===== src/rtl/riscv_mc_control.sv =====
// Multicycle control FSM for the RV32I-subset CPU: sequences fetch/decode/execute/memory/writeback,
// drives datapath mux selects and strobes, and counts retired instructions.
module riscv_mc_control (
  input  logic        clk,
  input  logic        rst_n,
  input  logic [6:0]  opcode,
  input  logic [2:0]  funct3,
  input  logic        funct7b5,
  input  logic        alu_zero,
  input  logic        mem_ready,
  output logic        pc_write,
  output logic        old_pc_write,
  output logic        ir_write,
  output logic        i_or_d,
  output logic        mem_read,
  output logic        mem_write,
  output logic        mem_to_reg,
  output logic        reg_write,
  output logic [1:0]  alu_src_a,
  output logic [1:0]  alu_src_b,
  output logic [3:0]  alu_ctl,
  output logic        pc_source,
  output logic        illegal,
  output logic [3:0]  state,
  output logic [31:0] instret
);

  typedef enum logic [3:0] {
    S_FETCH  = 4'd0,
    S_DECODE = 4'd1,
    S_MEMADR = 4'd2,
    S_MEMRD  = 4'd3,
    S_MEMWB  = 4'd4,
    S_MEMWR  = 4'd5,
    S_EXEC   = 4'd6,
    S_ALUWB  = 4'd7,
    S_BRANCH = 4'd8,
    S_TRAP   = 4'd9
  } state_e;

  localparam logic [6:0] OP_LOAD   = 7'b0000011;
  localparam logic [6:0] OP_STORE  = 7'b0100011;
  localparam logic [6:0] OP_RTYPE  = 7'b0110011;
  localparam logic [6:0] OP_ITYPE  = 7'b0010011;
  localparam logic [6:0] OP_BRANCH = 7'b1100011;

  localparam logic [3:0] ALU_AND = 4'd0;
  localparam logic [3:0] ALU_OR  = 4'd1;
  localparam logic [3:0] ALU_ADD = 4'd2;
  localparam logic [3:0] ALU_SUB = 4'd6;
  localparam logic [3:0] ALU_SLT = 4'd7;

  state_e      state_q, state_d;
  logic [31:0] instret_q, instret_d;

  logic pc_write_c, old_pc_write_c, ir_write_c, mem_read_c, mem_write_c, reg_write_c, illegal_c;
  logic [3:0] exec_ctl;
  logic       exec_ok;

  always_comb begin
    exec_ok  = 1'b1;
    exec_ctl = ALU_ADD;
    case (funct3)
      3'b000:  exec_ctl = (opcode == OP_RTYPE && funct7b5) ? ALU_SUB : ALU_ADD;
      3'b010:  exec_ctl = ALU_SLT;
      3'b110:  exec_ctl = ALU_OR;
      3'b111:  exec_ctl = ALU_AND;
      default: exec_ok  = 1'b0;
    endcase
  end

  always_comb begin
    state_d        = state_q;
    pc_write_c     = 1'b0;
    old_pc_write_c = 1'b0;
    ir_write_c     = 1'b0;
    mem_read_c     = 1'b0;
    mem_write_c    = 1'b0;
    reg_write_c    = 1'b0;
    illegal_c      = 1'b0;
    i_or_d         = 1'b0;
    mem_to_reg     = 1'b0;
    alu_src_a      = 2'b00;
    alu_src_b      = 2'b00;
    alu_ctl        = ALU_ADD;
    pc_source      = 1'b0;
    case (state_q)
      S_FETCH: begin
        mem_read_c = 1'b1;
        alu_src_b  = 2'b01;
        if (mem_ready) begin
          ir_write_c     = 1'b1;
          pc_write_c     = 1'b1;
          old_pc_write_c = 1'b1;
          state_d        = S_DECODE;
        end
      end
      S_DECODE: begin
        // Branch target OldPC + imm is parked in ALUOut for BRANCH to use.
        alu_src_a = 2'b01;
        alu_src_b = 2'b10;
        case (opcode)
          OP_LOAD, OP_STORE: state_d = S_MEMADR;
          OP_RTYPE, OP_ITYPE: state_d = S_EXEC;
          OP_BRANCH: state_d = S_BRANCH;
          default: state_d = S_TRAP;
        endcase
      end
      S_MEMADR: begin
        alu_src_a = 2'b10;
        alu_src_b = 2'b10;
        state_d   = (opcode == OP_LOAD) ? S_MEMRD : S_MEMWR;
      end
      S_MEMRD: begin
        mem_read_c = 1'b1;
        i_or_d     = 1'b1;
        if (mem_ready) state_d = S_MEMWB;
      end
      S_MEMWB: begin
        reg_write_c = 1'b1;
        mem_to_reg  = 1'b1;
        state_d     = S_FETCH;
      end
      S_MEMWR: begin
        mem_write_c = 1'b1;
        i_or_d      = 1'b1;
        if (mem_ready) state_d = S_FETCH;
      end
      S_EXEC: begin
        alu_src_a = 2'b10;
        alu_src_b = (opcode == OP_RTYPE) ? 2'b00 : 2'b10;
        if (exec_ok) begin
          alu_ctl = exec_ctl;
          state_d = S_ALUWB;
        end else begin
          state_d = S_TRAP;
        end
      end
      S_ALUWB: begin
        reg_write_c = 1'b1;
        state_d     = S_FETCH;
      end
      S_BRANCH: begin
        alu_src_a = 2'b10;
        alu_ctl   = ALU_SUB;
        pc_source = 1'b1;
        if (funct3 == 3'b000) begin
          pc_write_c = alu_zero;
          state_d    = S_FETCH;
        end else begin
          state_d = S_TRAP;
        end
      end
      S_TRAP: illegal_c = 1'b1;
      default: state_d = S_TRAP;
    endcase
  end

  // An instruction retires on its final transition back to FETCH.
  always_comb begin
    instret_d = instret_q;
    if (state_d == S_FETCH &&
        (state_q == S_MEMWB || state_q == S_MEMWR || state_q == S_ALUWB || state_q == S_BRANCH))
      instret_d = instret_q + 32'd1;
  end

  always_ff @(posedge clk or negedge rst_n) begin
    if (!rst_n) begin
      state_q   <= S_FETCH;
      instret_q <= 32'd0;
    end else begin
      state_q   <= state_d;
      instret_q <= instret_d;
    end
  end

  // Strobes are masked during reset so an aborted instruction cannot write anything.
  assign pc_write     = pc_write_c & rst_n;
  assign old_pc_write = old_pc_write_c & rst_n;
  assign ir_write     = ir_write_c & rst_n;
  assign mem_read     = mem_read_c & rst_n;
  assign mem_write    = mem_write_c & rst_n;
  assign reg_write    = reg_write_c & rst_n;
  assign illegal      = illegal_c & rst_n;
  assign state        = state_q;
  assign instret      = instret_q;

endmodule


===== config.mk =====
export PLATFORM = asap7
export DESIGN_NAME = riscv_mc_control
export DESIGN_NICKNAME = d
export VERILOG_FILES = /design/src/rtl/riscv_mc_control.sv
export SDC_FILE = /design/constraint.sdc
export NUM_CORES = 1
export LEC_CHECK = 0
export ABC_AREA = 1
export BUFFER_PORTS_ARGS = -buffer_cell BUFx2_ASAP7_75t_R
export CORE_ASPECT_RATIO = 0.8
export CORE_MARGIN = 1
export CORE_UTILIZATION = 60
export CORNER = BC
export CTS_CLUSTER_DIAMETER = 15
export DETAILED_ROUTE_END_ITERATION = 10
export PLACE_DENSITY = 0.86
export SLEW_MARGIN = 20
export SYNTH_ARGS = -nofsm -noshare
export SYNTH_HDL_FRONTEND = slang
export SYNTH_SLANG_ARGS = --single-unit

===== constraint.sdc =====
# times in ps, capacitances in fF
create_clock -name clk -period 490 [get_ports clk]
set_input_delay 24.5 -clock clk [delete_from_list [all_inputs] [get_ports clk]]
set_output_delay 24.5 -clock clk [all_outputs]
set_load 2 [all_outputs]

======== Word-level counts from Yosys, hierarchy flattened ========
Cells that the tools add are included.
storage, ports and cells
  bits in registers ....................... 36
  output and inout port bits .............. 54
  logic and storage cells ................. 69
operators by class
  add/sub/neg operators ................... 1
  eq/ne operators ......................... 17
  muxes and demuxes ....................... 27
  bitwise gates (word level) .............. 6
  reduce and logical (&&, ||, !) cells .... 16
operator list
  kind                                           number
  one-hot mux 4 bit (9 select lines)             1
  adder 32 x 1 -> 32 bit, second input constant  1
  two-way mux 4 bit                              6
  == test 4 x 3 -> 1 bit, second input constant  4
  == test 7 x 6 -> 1 bit, second input constant  2
  one-hot mux 3 bit (4 select lines)             1
  one-hot mux 4 bit (3 select lines)             1
  OR reduction 2 bit                             6
  two-way mux 1 bit                              11
  == test 4 x 2 -> 1 bit, second input constant  2
  == test 4 bit, second input constant           2
  logical NOT 4 bit                              2
  one-hot mux 4 bit (2 select lines)             1
  == test 7 x 2 -> 1 bit, second input constant  1
  == test 7 x 5 -> 1 bit, second input constant  1
  == test 7 bit, second input constant           1
  AND 1 bit                                      6
  == test 3 bit, second input constant           2
  two-way mux 3 bit                              2
  one-hot mux 2 bit (3 select lines)             1
  == test 4 x 1 -> 1 bit, second input constant  1
  one-hot mux 2 bit (2 select lines)             1
  OR reduction 4 bit                             1
  == test 3 x 2 -> 1 bit, second input constant  1
  6 further kinds                                9

======== Depth between registers and ports, before layout ========
Gate-level depths: netlist (run 1).
  word-level depth ........................ 7
  gate-level depth with buffers ........... 11
  depth with buffers taken out ............ 9

======== Least setup slack after synthesis (run 1) ========
No wires, ideal clock.
  path kind ............................... register to register
  start point ............................. reg state_q[0], in the netlist state[0]
  end point ............................... reg instret_q[24], in the netlist instret[24]
  library setup time ...................... 15.0 ps
  arrival ................................. 196.8 ps
  required time ........................... 475.0 ps
  slack ................................... 278.2 ps
  stages on the path, launching flop included .. 11
  clock period less this slack ............ 211.8 ps
  cell sequence ........................... DFFASRHQNx1 -> INVx4 -> NOR2x2 -> NAND2x1 -> INVx2 -> NOR2x1 -> NAND2x2 -> NOR3x2 -> BUFx12f -> OAI21x1 -> NAND2x1
between the ends
  word-level cells in the longest chain between the ends .. 5
  elaborated cells between the ends (all ways) .. 20
RTL lines
  element                                                                  RTL line  source
  start, declared                                                          53        state_e state_q, state_d;
  start signal, assigned                                                   172       state_q <= state_d;
  == test 4 x 3 -> 1 bit                                                   87, 163
  OR reduction 2 bit (no source line) or logical OR 1 bit (tied branches)  --
  one-hot mux 4 bit (9 select lines) or logical OR 1 bit (tied branches)   87, 163
  logical NOT 4 bit or logical OR 1 bit (tied branches)                    162, 163
  logical AND 1 bit (*)                                                    162       if (state_d == S_FETCH &&
  end signal, assigned                                                     173       instret_q <= instret_d;
  end, declared                                                            54        logic [31:0] instret_q, instret_d;
Mark *: on every way between the ends. The rest lies on a longest branch, timed or not.
A chain may end at the register's enable or synchronous reset.

======== Final worst setup path (run 1) ========
  start point ............................. reg state_q[3], in the netlist state[3]
  end point ............................... reg instret_q[9], in the netlist instret[9]
Same word-level chain as after synthesis.

==> results of run 1 <==
## worst paths after layout
kind | startpoint | slack (ps) | to
max reg2reg | state[3]$_DFF_PN0_ | 170 | instret[9]$_DFFE_PN0P_
min reg2reg | instret[2]$_DFFE_PN0P_ | 43 | instret[2]$_DFFE_PN0P_
min | opcode[6] | 5 | state[1]$_DFF_PN0_
min in group asynchronous | rst_n | 6 | instret[2]$_DFFE_PN0P_
max in group asynchronous | rst_n | 456 | state[3]$_DFF_PN0_
max | state[3]$_DFF_PN0_ | 170 | instret[9]$_DFFE_PN0P_
## cells in the mapped netlist, types with 4 or more instances
library cell  instances
INVx1                51
OAI21x1              40
DFFASRHQNx1          36
NAND2x1              36
NOR2x1               35
XOR2x2               26
NAND2x2              22
AND3x1               11
NAND3x1              11
NOR3x1               10
AND2x2                9
OA21x2                7
AOI21x1               5
AND2x4                4
AND4x1                4
NOR2x2                4
OR4x1                 4
## kinds of logic after synthesis
group	synth area share (%)
buffers and inverters	8.74
flip-flops	29.2
other	0.187
AO/OA/AOI/OAI	14.8
AND/OR/NAND/NOR	38.1
XOR/XNOR	8.92
## cell type report
class	instances	area [µm²]
multi-input combinational	242	28.9
fill	403	20.2
sequential	36	13.6
timing repair buffer	68	4.97
inverter	57	2.67
tap	56	1.63
tie	37	1.62
clock buffer	8	0.685
## flip-flops by register name, summed over array words and instances (netlist names)
name,cells
instret,32
state,4
## routing by layer
metal	up-vias	part of all wire [%]	global-route usage, %
M7	-	0	0
M6	0	0	0
M5	0	3.7	2.68
M4	47	9.5	2.78
M3	187	49	17.8
M2	1758	37	20.8
M1	1257	-	-
## power groups by stage
| stage | Clock (mW) | Combinational, mW | Sequential, mW |
|---|---|---|---|
| 5_1_grt | 0.0685 | 0.0129 | 0.0785 |
| 3_3_place_gp | 0 | 0.0119 | 0.0811 |
| 6_report | 0.0651 | 0.0121 | 0.0785 |
| 3_5_place_dp | 0 | 0.0120 | 0.0811 |
| 4_1_cts | 0.0650 | 0.0120 | 0.0785 |
| 2_1_floorplan | 0 | 0.00591 | 0.0810 |
## worst register-to-register path, delay by kind of cell, from the launching register on
kind                   cells  stage delay (ps)
AND/OR/NAND/NOR            7              177
flip-flops                 1               63
AO/OA/AOI/OAI              1                6
buffers and inverters      1               62
## stage by stage
step	hold slack (ps)	total power [mW]
final	5.07	0.156
after global routing	2.68	0.160
after CTS	4.07	0.155
after detailed placement	42.1	0.0931
after global placement	41.8	0.0930
after floorplan	7.60	0.0869
==> impl_metrics.toml, run 1 <==
[outcome]
status = "finished, final reports clean"

[floorplan]
rows = 28
fp.dieH_um = 9.89
core_area_um2 = 74.3
ios = 69
dieArea_um2 = 117
start_util_pct = 62.9
die_w_um = 11.9

[cts]
cts_sinks = 36
htree_num_levels = 2
hold_buffers = 0
tritoncts = "done"
clk_path_buf_depth = 2
cts_setup_buffers = 0
postCtsResizedCells = 0
cts-buffers-inserted = 5
clockRootBuffer = "BUFx2"
path_clk_slew_ps = 23
clk_latency_ps = 39

[critical_path]
cp_top_family = "simple AND/OR/NAND/NOR gates"
crit_fanout = 37
cp_num_buf_inv = 1
criticalPathCategory = "register to register"
crit_required_ps = 516
crit_arrival_ps = 346
cp_slowest_cell = "NOR3x2"
critPathMaxStageDelay_ps = 82
ff2ff_path_depth = 9
crit_path_end_kind = "register"
path_cells = "AND2x4 -> NAND2x1 -> NOR2x1 -> NOR2x1 -> NAND2x2 -> NOR3x2 -> BUFx3 -> NAND2x2 -> OAI21x1"
path_depth = 9
critPathLaunchType = "register"

[layout]
postLayoutCellArea_um2 = 54.1
layout_commonest_cell = "BUFx2"
nets = 462
final_cells = 504
layout_common_cells = "BUFx2, INVx1, OAI21x1"
synthToLayoutAreaGrowth_pct = 15.8
drive_gt1_share_pct = 35.5
finish.utilization_pct = 72.9
n_antenna_cell = 0

[sta]
fin_crit_ps = 320
hold_viol = 0
finalCritPeriodShare_pct = 65.3
report.final.slew_viol_count = 0
fin_tns_setup_ps = 0
worstMarginPinSlew_ps = 221
rsz0062_at_grt = "no"
skew_ps = 3.89
fmax_ghz = 3.13
setup_viol = 0
fin_ws_ps = 170
relSlewSlack_pct = 30.8

[placed_design]
postPlaceCellArea_um2 = 53.5
place_congestion = 0.560
dp_slack_ps = 181
placedCellCount = 496
port_buffers = 67
place_hpwl_um = 683

[detailed_routing]
ant_nets = 0
dr_wl_m4_um = 80
wl_m2_um = 316
wirelength_um = 846
vias = 3249
drt-initial-drc-count = 97
wire_per_inst_um = 1.68
first_pass_iters = 3
drc = 0
wl_m3_um = 417
viasPerCell = 6.45

[power]
max-vdd-ir-drop_mv = 1.50
switching_power_uw = 45.5
leakagePower_nw = 36.8
clkPwrFrac_pct = 41.8
powerDensity_mw_per_mm2 = 2870
p_sw_share_pct = 29.3
power_frac_comb_pct = 7.8
power.internal_uw = 110
share_seq_of_total_power_pct = 50.4

[yosys]
netlist-cell-type-count = 36
avgSynthCellArea_um2 = 0.135
async_reset_ff_share_pct = 100
yosysWarnings = 1
ys_ff_latch = 36
syn_inst = 346
synth_top_area_cell = "DFFASRHQNx1"
synth_area_leaders = "DFFASRHQNx1, OAI21x1, XOR2x2"
synth-seq-area-share_pct = 29.2
syn_area_um2 = 46.7
synth_ff_type = "DFFASRHQNx1"
synth_top_area_share_pct = 29.2

[worst_hold_path]
min_delay_path_depth = 3
hp-class = "primary input to register"

[global_routing]
grt_overflow = 0
grtUsageTotal_pct = 9.00
grt_max_degree = 44
grt_pass1_vias = 3103
grt_pass1_wl_um = 1380

[run]
timing.max_cap.violations = 0
Note: power is estimated with default switching activity, not from simulation.
==> run 2, diff against run 1 <==
ABC_AREA = 0   (was 1)
CORE_UTILIZATION = 49   (was 60)
PLACE_DENSITY = 0.78   (was 0.86)
clock period = 290 ps   (was 490 ps; I/O delays follow)
==> impl_metrics.toml, run 2 <==
[outcome]
status = "finished with violations"
violations = "negative hold slack"

[floorplan]
core_area_um2 = 67.7
fp.dieH_um = 9.45
ios = 69
dieArea_um2 = 107
start_util_pct = 50.2
die_w_um = 11.3
rows = 27

[yosys]
syn_inst = 248
synth-seq-area-share_pct = 40.1
async_reset_ff_share_pct = 100
ys_ff_latch = 36
avgSynthCellArea_um2 = 0.137
synth_ff_type = "DFFASRHQNx1"
netlist-cell-type-count = 30
synth_area_leaders = "DFFASRHQNx1, XNOR2x2, OR4x1"
synth_top_area_cell = "DFFASRHQNx1"
post-synth-top-count-cell = "INVx1"
synth_top_area_share_pct = 40.1
ys_top_cells_by_count = "INVx1, DFFASRHQNx1, XNOR2x2"
yosysWarnings = 1
syn_area_um2 = 34.0

[detailed_routing]
viasPerCell = 6.57
wirelength_um = 707
wl_m2_um = 236
drt-initial-drc-count = 122
wire_per_inst_um = 1.74
wl_m3_um = 349
drc = 0
vias = 2667
first_pass_iters = 4
dr_wl_m4_um = 87
ant_nets = 0

[cts]
clk_path_buf_depth = 2
postCtsResizedCells = 0
clk_latency_ps = 39
hold_buffers = 0
cts_setup_buffers = 0
cts_sinks = 36
path_clk_slew_ps = 26
clockRootBuffer = "BUFx2"
htree_num_levels = 2
cts-buffers-inserted = 5
tritoncts = "done"

[layout]
drive_gt1_share_pct = 39.5
nets = 366
layout_commonest_cell = "BUFx2"
finish.utilization_pct = 62.4
nFillCells = 396
n_antenna_cell = 0
synthToLayoutAreaGrowth_pct = 24.3
layout_common_cells = "BUFx2, INVx1, DFFASRHQNx1, TIEHIx1, XNOR2x2"
largest_reg_flops = 32
final_cells = 406

[critical_path]
critPathMaxStageDelay_ps = 56
crit_path_end_kind = "register"
crit_arrival_ps = 279
crit_required_ps = 315
cp_slowest_cell = "OR5x1"
critPathLaunchType = "register"
crit_path_frequent_cell = "OR5x1"
path_cells = "OR5x1 -> OR5x1 -> OR4x1 -> OR5x1 -> XNOR2x1"
criticalPathCategory = "register to register"
ff2ff_path_depth = 5
reg2reg_slack_ps = 37
crit_fanout = 10

[sta]
setup_viol = 0
fmax_ghz = 3.95
skew_ps = 4.78
fin_crit_ps = 253
worstMarginPinSlew_ps = 94.0
rsz0062_at_grt = "no"
whs_ps = -1.20
finalCritPeriodShare_pct = 87.3
report.final.slew_viol_count = 0
relSlewSlack_pct = 70.6
fin_tns_setup_ps = 0
hold_viol = 3

[global_routing]
grt_overflow = 0
grt_pass1_wl_um = 1150
grt_pass1_vias = 2577
grtUsageTotal_pct = 8.32
grt_max_degree = 38

[placed_design]
place_hpwl_um = 557
placedCellCount = 398
port_buffers = 67
place_congestion = 0.538

[power]
p_total_uw = 225
powerDensity_mw_per_mm2 = 5330
leakagePower_nw = 24.2
max-vdd-ir-drop_mv = 1.74

[run]
timing.max_cap.violations = 0

[worst_hold_path]
hp-class = "primary input to asynchronous set/reset pin"
run 2: changes by cell type after synthesis, moves of 22 or more:
cell     before  now
NAND2x2      22    0
OAI21x1      40    1
XOR2x2       26    2
NOR2x1       35    4
NAND2x1      36    1
XNOR2x2       0   25
run 2: final cells by class:
cell class,instances,area [µm²],area share [%]
sequential,36,13.6,32.3
clock inverter,1,0.102,0.241
inverter,44,1.92,4.55
tie,37,1.62,3.83
tap,54,1.57,3.72
clock buffer,7,0.510,1.21
multi-input combinational,152,17.3,40.8
timing repair buffer,75,5.64,13.3
run 2: path summary, 6_finish.rpt:
path                                         start                 endpoint
setup / recovery            instret[1]$_DFFE_PN0P_  instret[21]$_DFFE_PN0P_
hold / removal                               rst_n  instret[11]$_DFFE_PN0P_
hold reg to reg            instret[29]$_DFFE_PN0P_  instret[29]$_DFFE_PN0P_
setup reg to reg            instret[1]$_DFFE_PN0P_  instret[21]$_DFFE_PN0P_
min in group clk                         funct3[2]       state[3]$_DFF_PN0_
max in group asynchronous                    rst_n  instret[31]$_DFFE_PN0P_
run 2: critical path, delay by kind of cell, from the launching register on:
| family | cells | cell delay, ps |
|---|---|---|
| xor gates and xnor gates | 1 | 10 |
| DFF | 1 | 53 |
| and+or+nand+nor | 4 | 175 |
run 2: layer usage:
metal  track usage [%]  part of all wire (%)  up-vias
M2                18.2                    33     1406
M3                16.4                    49      208
M6                   0                     0        0
M5                2.76                   4.5        0
M7                   0                     0        -
M1                   -                     -     1006
M4                3.27                    12       47
run 2: per-stage QoR:
stage	setup WS [ps]	instance area, µm²	hold WS (ps)
floorplan	48.0	35.5	-2.40
global placement	47.0	41.7	45.5
detailed placement	42.9	41.7	46.0
CTS	39.4	42.3	2.61
global route	31.0	42.3	2.34
finish	36.7	42.3	-1.20
run 2: cell families (layout without fill, tap and decap cells):
group / count (synthesis) / count (layout) / share of synthesized area (%)
compound gates: 22 / 22 / 6.94
simple gates: 97 / 97 / 28.0
buf+inv: 58 / 127 / 8.87
other cells: 2 / 37 / 0.257
xor+xnor: 33 / 33 / 15.8
flops: 36 / 36 / 40.1
run 2: power by group:
part | total (mW) | switching (mW) | internal [mW]
registers | 0.104 | 0 | 0.104
logic | 0.0206 | 0.0148 | 0.00579
clock network | 0.100 | 0.0654 | 0.0350
==> run 3, diff against run 2 <==
==> constraint.sdc (replaced) <==
# times in ps, capacitances in fF
create_clock -name clk -period 290 [get_ports clk]
set_input_delay 58 -clock clk [delete_from_list [all_inputs] [get_ports clk]]
set_output_delay 58 -clock clk [all_outputs]
set_load 2 [all_outputs]
==> impl_metrics.toml, run 3 (synthesis gave the netlist of run 2 again) <==
[outcome]
status = "finished, final reports clean"

[layout]
nFillCells = 401
nets = 367
multi_input_area_um2 = 17.3
layout_common_cells = "BUFx2, INVx1, DFFASRHQNx1, TIEHIx1, XNOR2x2"
layout_commonest_cell = "BUFx2"
drive_gt1_share_pct = 39.7
regArea_um2 = 13.6
n_antenna_cell = 0
synthToLayoutAreaGrowth_pct = 25.1
largest_reg_flops = 32

[sta]
worstMarginPinSlew_ps = 65.0
setup_viol = 0
fmax_ghz = 3.59
hold_viol = 0
finalCritPeriodShare_pct = 96.0
relSlewSlack_pct = 79.7
skew_ps = 3.36
rsz0062_at_grt = "no"
fin_tns_setup_ps = 0
report.final.slew_viol_count = 0
fin_crit_ps = 278

[critical_path]
critPathLaunchType = "register"
r2r-start = "instret[1]$_DFFE_PN0P_"
ff2ff_path_depth = 5
crit_path_end_kind = "primary output"
crit_fanout = 6
criticalPathCategory = "register to primary output"
crit_required_ps = 232
crit_arrival_ps = 220
startpoint = "state[1]$_DFF_PN0_"
reg2reg_slack_ps = 40
worstReg2RegEnd = "instret[24]$_DFFE_PN0P_"
cp-endpoint = "alu_ctl[2]"

[power]
powerDensity_mw_per_mm2 = 5750
clkPwrFrac_pct = 48.9
leakagePower_nw = 24.5
power_frac_comb_pct = 8.4
share_seq_of_total_power_pct = 42.7
power.internal_uw = 166
switching_power_uw = 78.2
p_total_uw = 244
p_sw_share_pct = 32.0
max-vdd-ir-drop_mv = 1.69

[worst_hold_path]
hp-class = "primary input to asynchronous set/reset pin"

[cts]
postCtsResizedCells = 0
path_clk_slew_ps = 23
clk_latency_ps = 38
tritoncts = "done"
cts-buffers-inserted = 5
hold_buffers = 0
htree_num_levels = 2
clk_path_buf_depth = 2
clockRootBuffer = "BUFx2"
cts_sinks = 36

[floorplan]
die_w_um = 11.3
fp.dieH_um = 9.45
ios = 69
dieArea_um2 = 107
rows = 27
start_util_pct = 50.2
core_area_um2 = 67.7

[detailed_routing]
first_pass_iters = 4
wire_per_inst_um = 1.70
drc = 0
ant_nets = 0
wirelength_um = 692
drt-initial-drc-count = 54
vias = 2650
viasPerCell = 6.51

[run]
timing.max_cap.violations = 0

[global_routing]
grt_pass1_wl_um = 1120
grt_max_degree = 30
grt_overflow = 0
grt_pass1_vias = 2453
grtUsageTotal_pct = 8.10

[placed_design]
place_hpwl_um = 556
port_buffers = 67
place_congestion = 0.533
## run 3: cell count changes in the layout (fill, tap and decap cells not counted), sizes merged
cell | before | now
BUF | 82 | 83
## run 3: final cells by class
| type | instances | share of cell area [%] |
|---|---|---|
| inverter | 44 | 4.52 |
| tap | 54 | 3.70 |
| tie | 37 | 3.80 |
| multi-input combinational | 152 | 40.6 |
| timing repair buffer | 76 | 13.5 |
| clock buffer | 7 | 1.68 |
| clock inverter | 1 | 0.171 |
| sequential | 36 | 32.1 |
## run 3: per-stage QoR
stage / util [%] / cells / cell area [µm²] / setup slack (ps) / hold slack [ps]
detailed placement: 61.5 / 398 / 41.6 / 44.9 / 48.4
CTS: 62.6 / 406 / 42.4 / 1.15 / 17.9
floorplan: - / 283 / 35.5 / 48.0 / 41.1
global placement: 61.5 / 398 / 41.6 / 46.5 / 46.8
finish: 62.8 / 407 / 42.5 / 11.7 / 18.5
global route: 62.8 / 407 / 42.5 / 5.41 / 16.8
## run 3: per-layer routing
layer / wire length [µm] / up-vias / GRT usage (%)
M1: - / 1008 / -
M2: 239 / 1418 / 18.1
M3: 333 / 177 / 15.0
M4: 73 / 47 / 3.03
M5: 45 / 0 / 3.79
M6: 0 / 0 / 0
M7: 0 / - / 0
## run 3: power groups by stage
| stage | clock network (mW) | registers, mW | logic [mW] |
|---|---|---|---|
| finish | 0.119 | 0.104 | 0.0206 |
| global placement | 0 | 0.108 | 0.0201 |
| detailed placement | 0 | 0.108 | 0.0203 |
| floorplan | 0 | 0.108 | 0.00834 |
| global route | 0.127 | 0.104 | 0.0218 |
| CTS | 0.121 | 0.104 | 0.0204 |
## run 3: worst min-delay path by stage
stage | cells after the start | to | from
3_5_place_dp | 2 | instret[29]$_DFFE_PN0P_ | instret[29]$_DFFE_PN0P_
5_1_grt | 1 | state[2]$_DFF_PN0_ | rst_n
3_3_place_gp | 2 | instret[29]$_DFFE_PN0P_ | instret[29]$_DFFE_PN0P_
6_report | 1 | state[2]$_DFF_PN0_ | rst_n
2_1_floorplan | 0 | instret[0]$_DFFE_PN0P_ | rst_n
4_1_cts | 1 | instret[27]$_DFFE_PN0P_ | rst_n
## run 3: worst max-delay path, stage by stage, from the launching register on
cell and delay (ps):
DFFASRHQNx1 59, INVx1 19, AND2x2 25, AND2x2 19, OA211x2 27, OR2x2 16, BUFx2 15
## run 3: what timing repair did
item	4_1_cts	5_1_grt
setup buffers	0	1
endpoints found under the hold margin	0	0
endpoints found under the setup margin	0	1
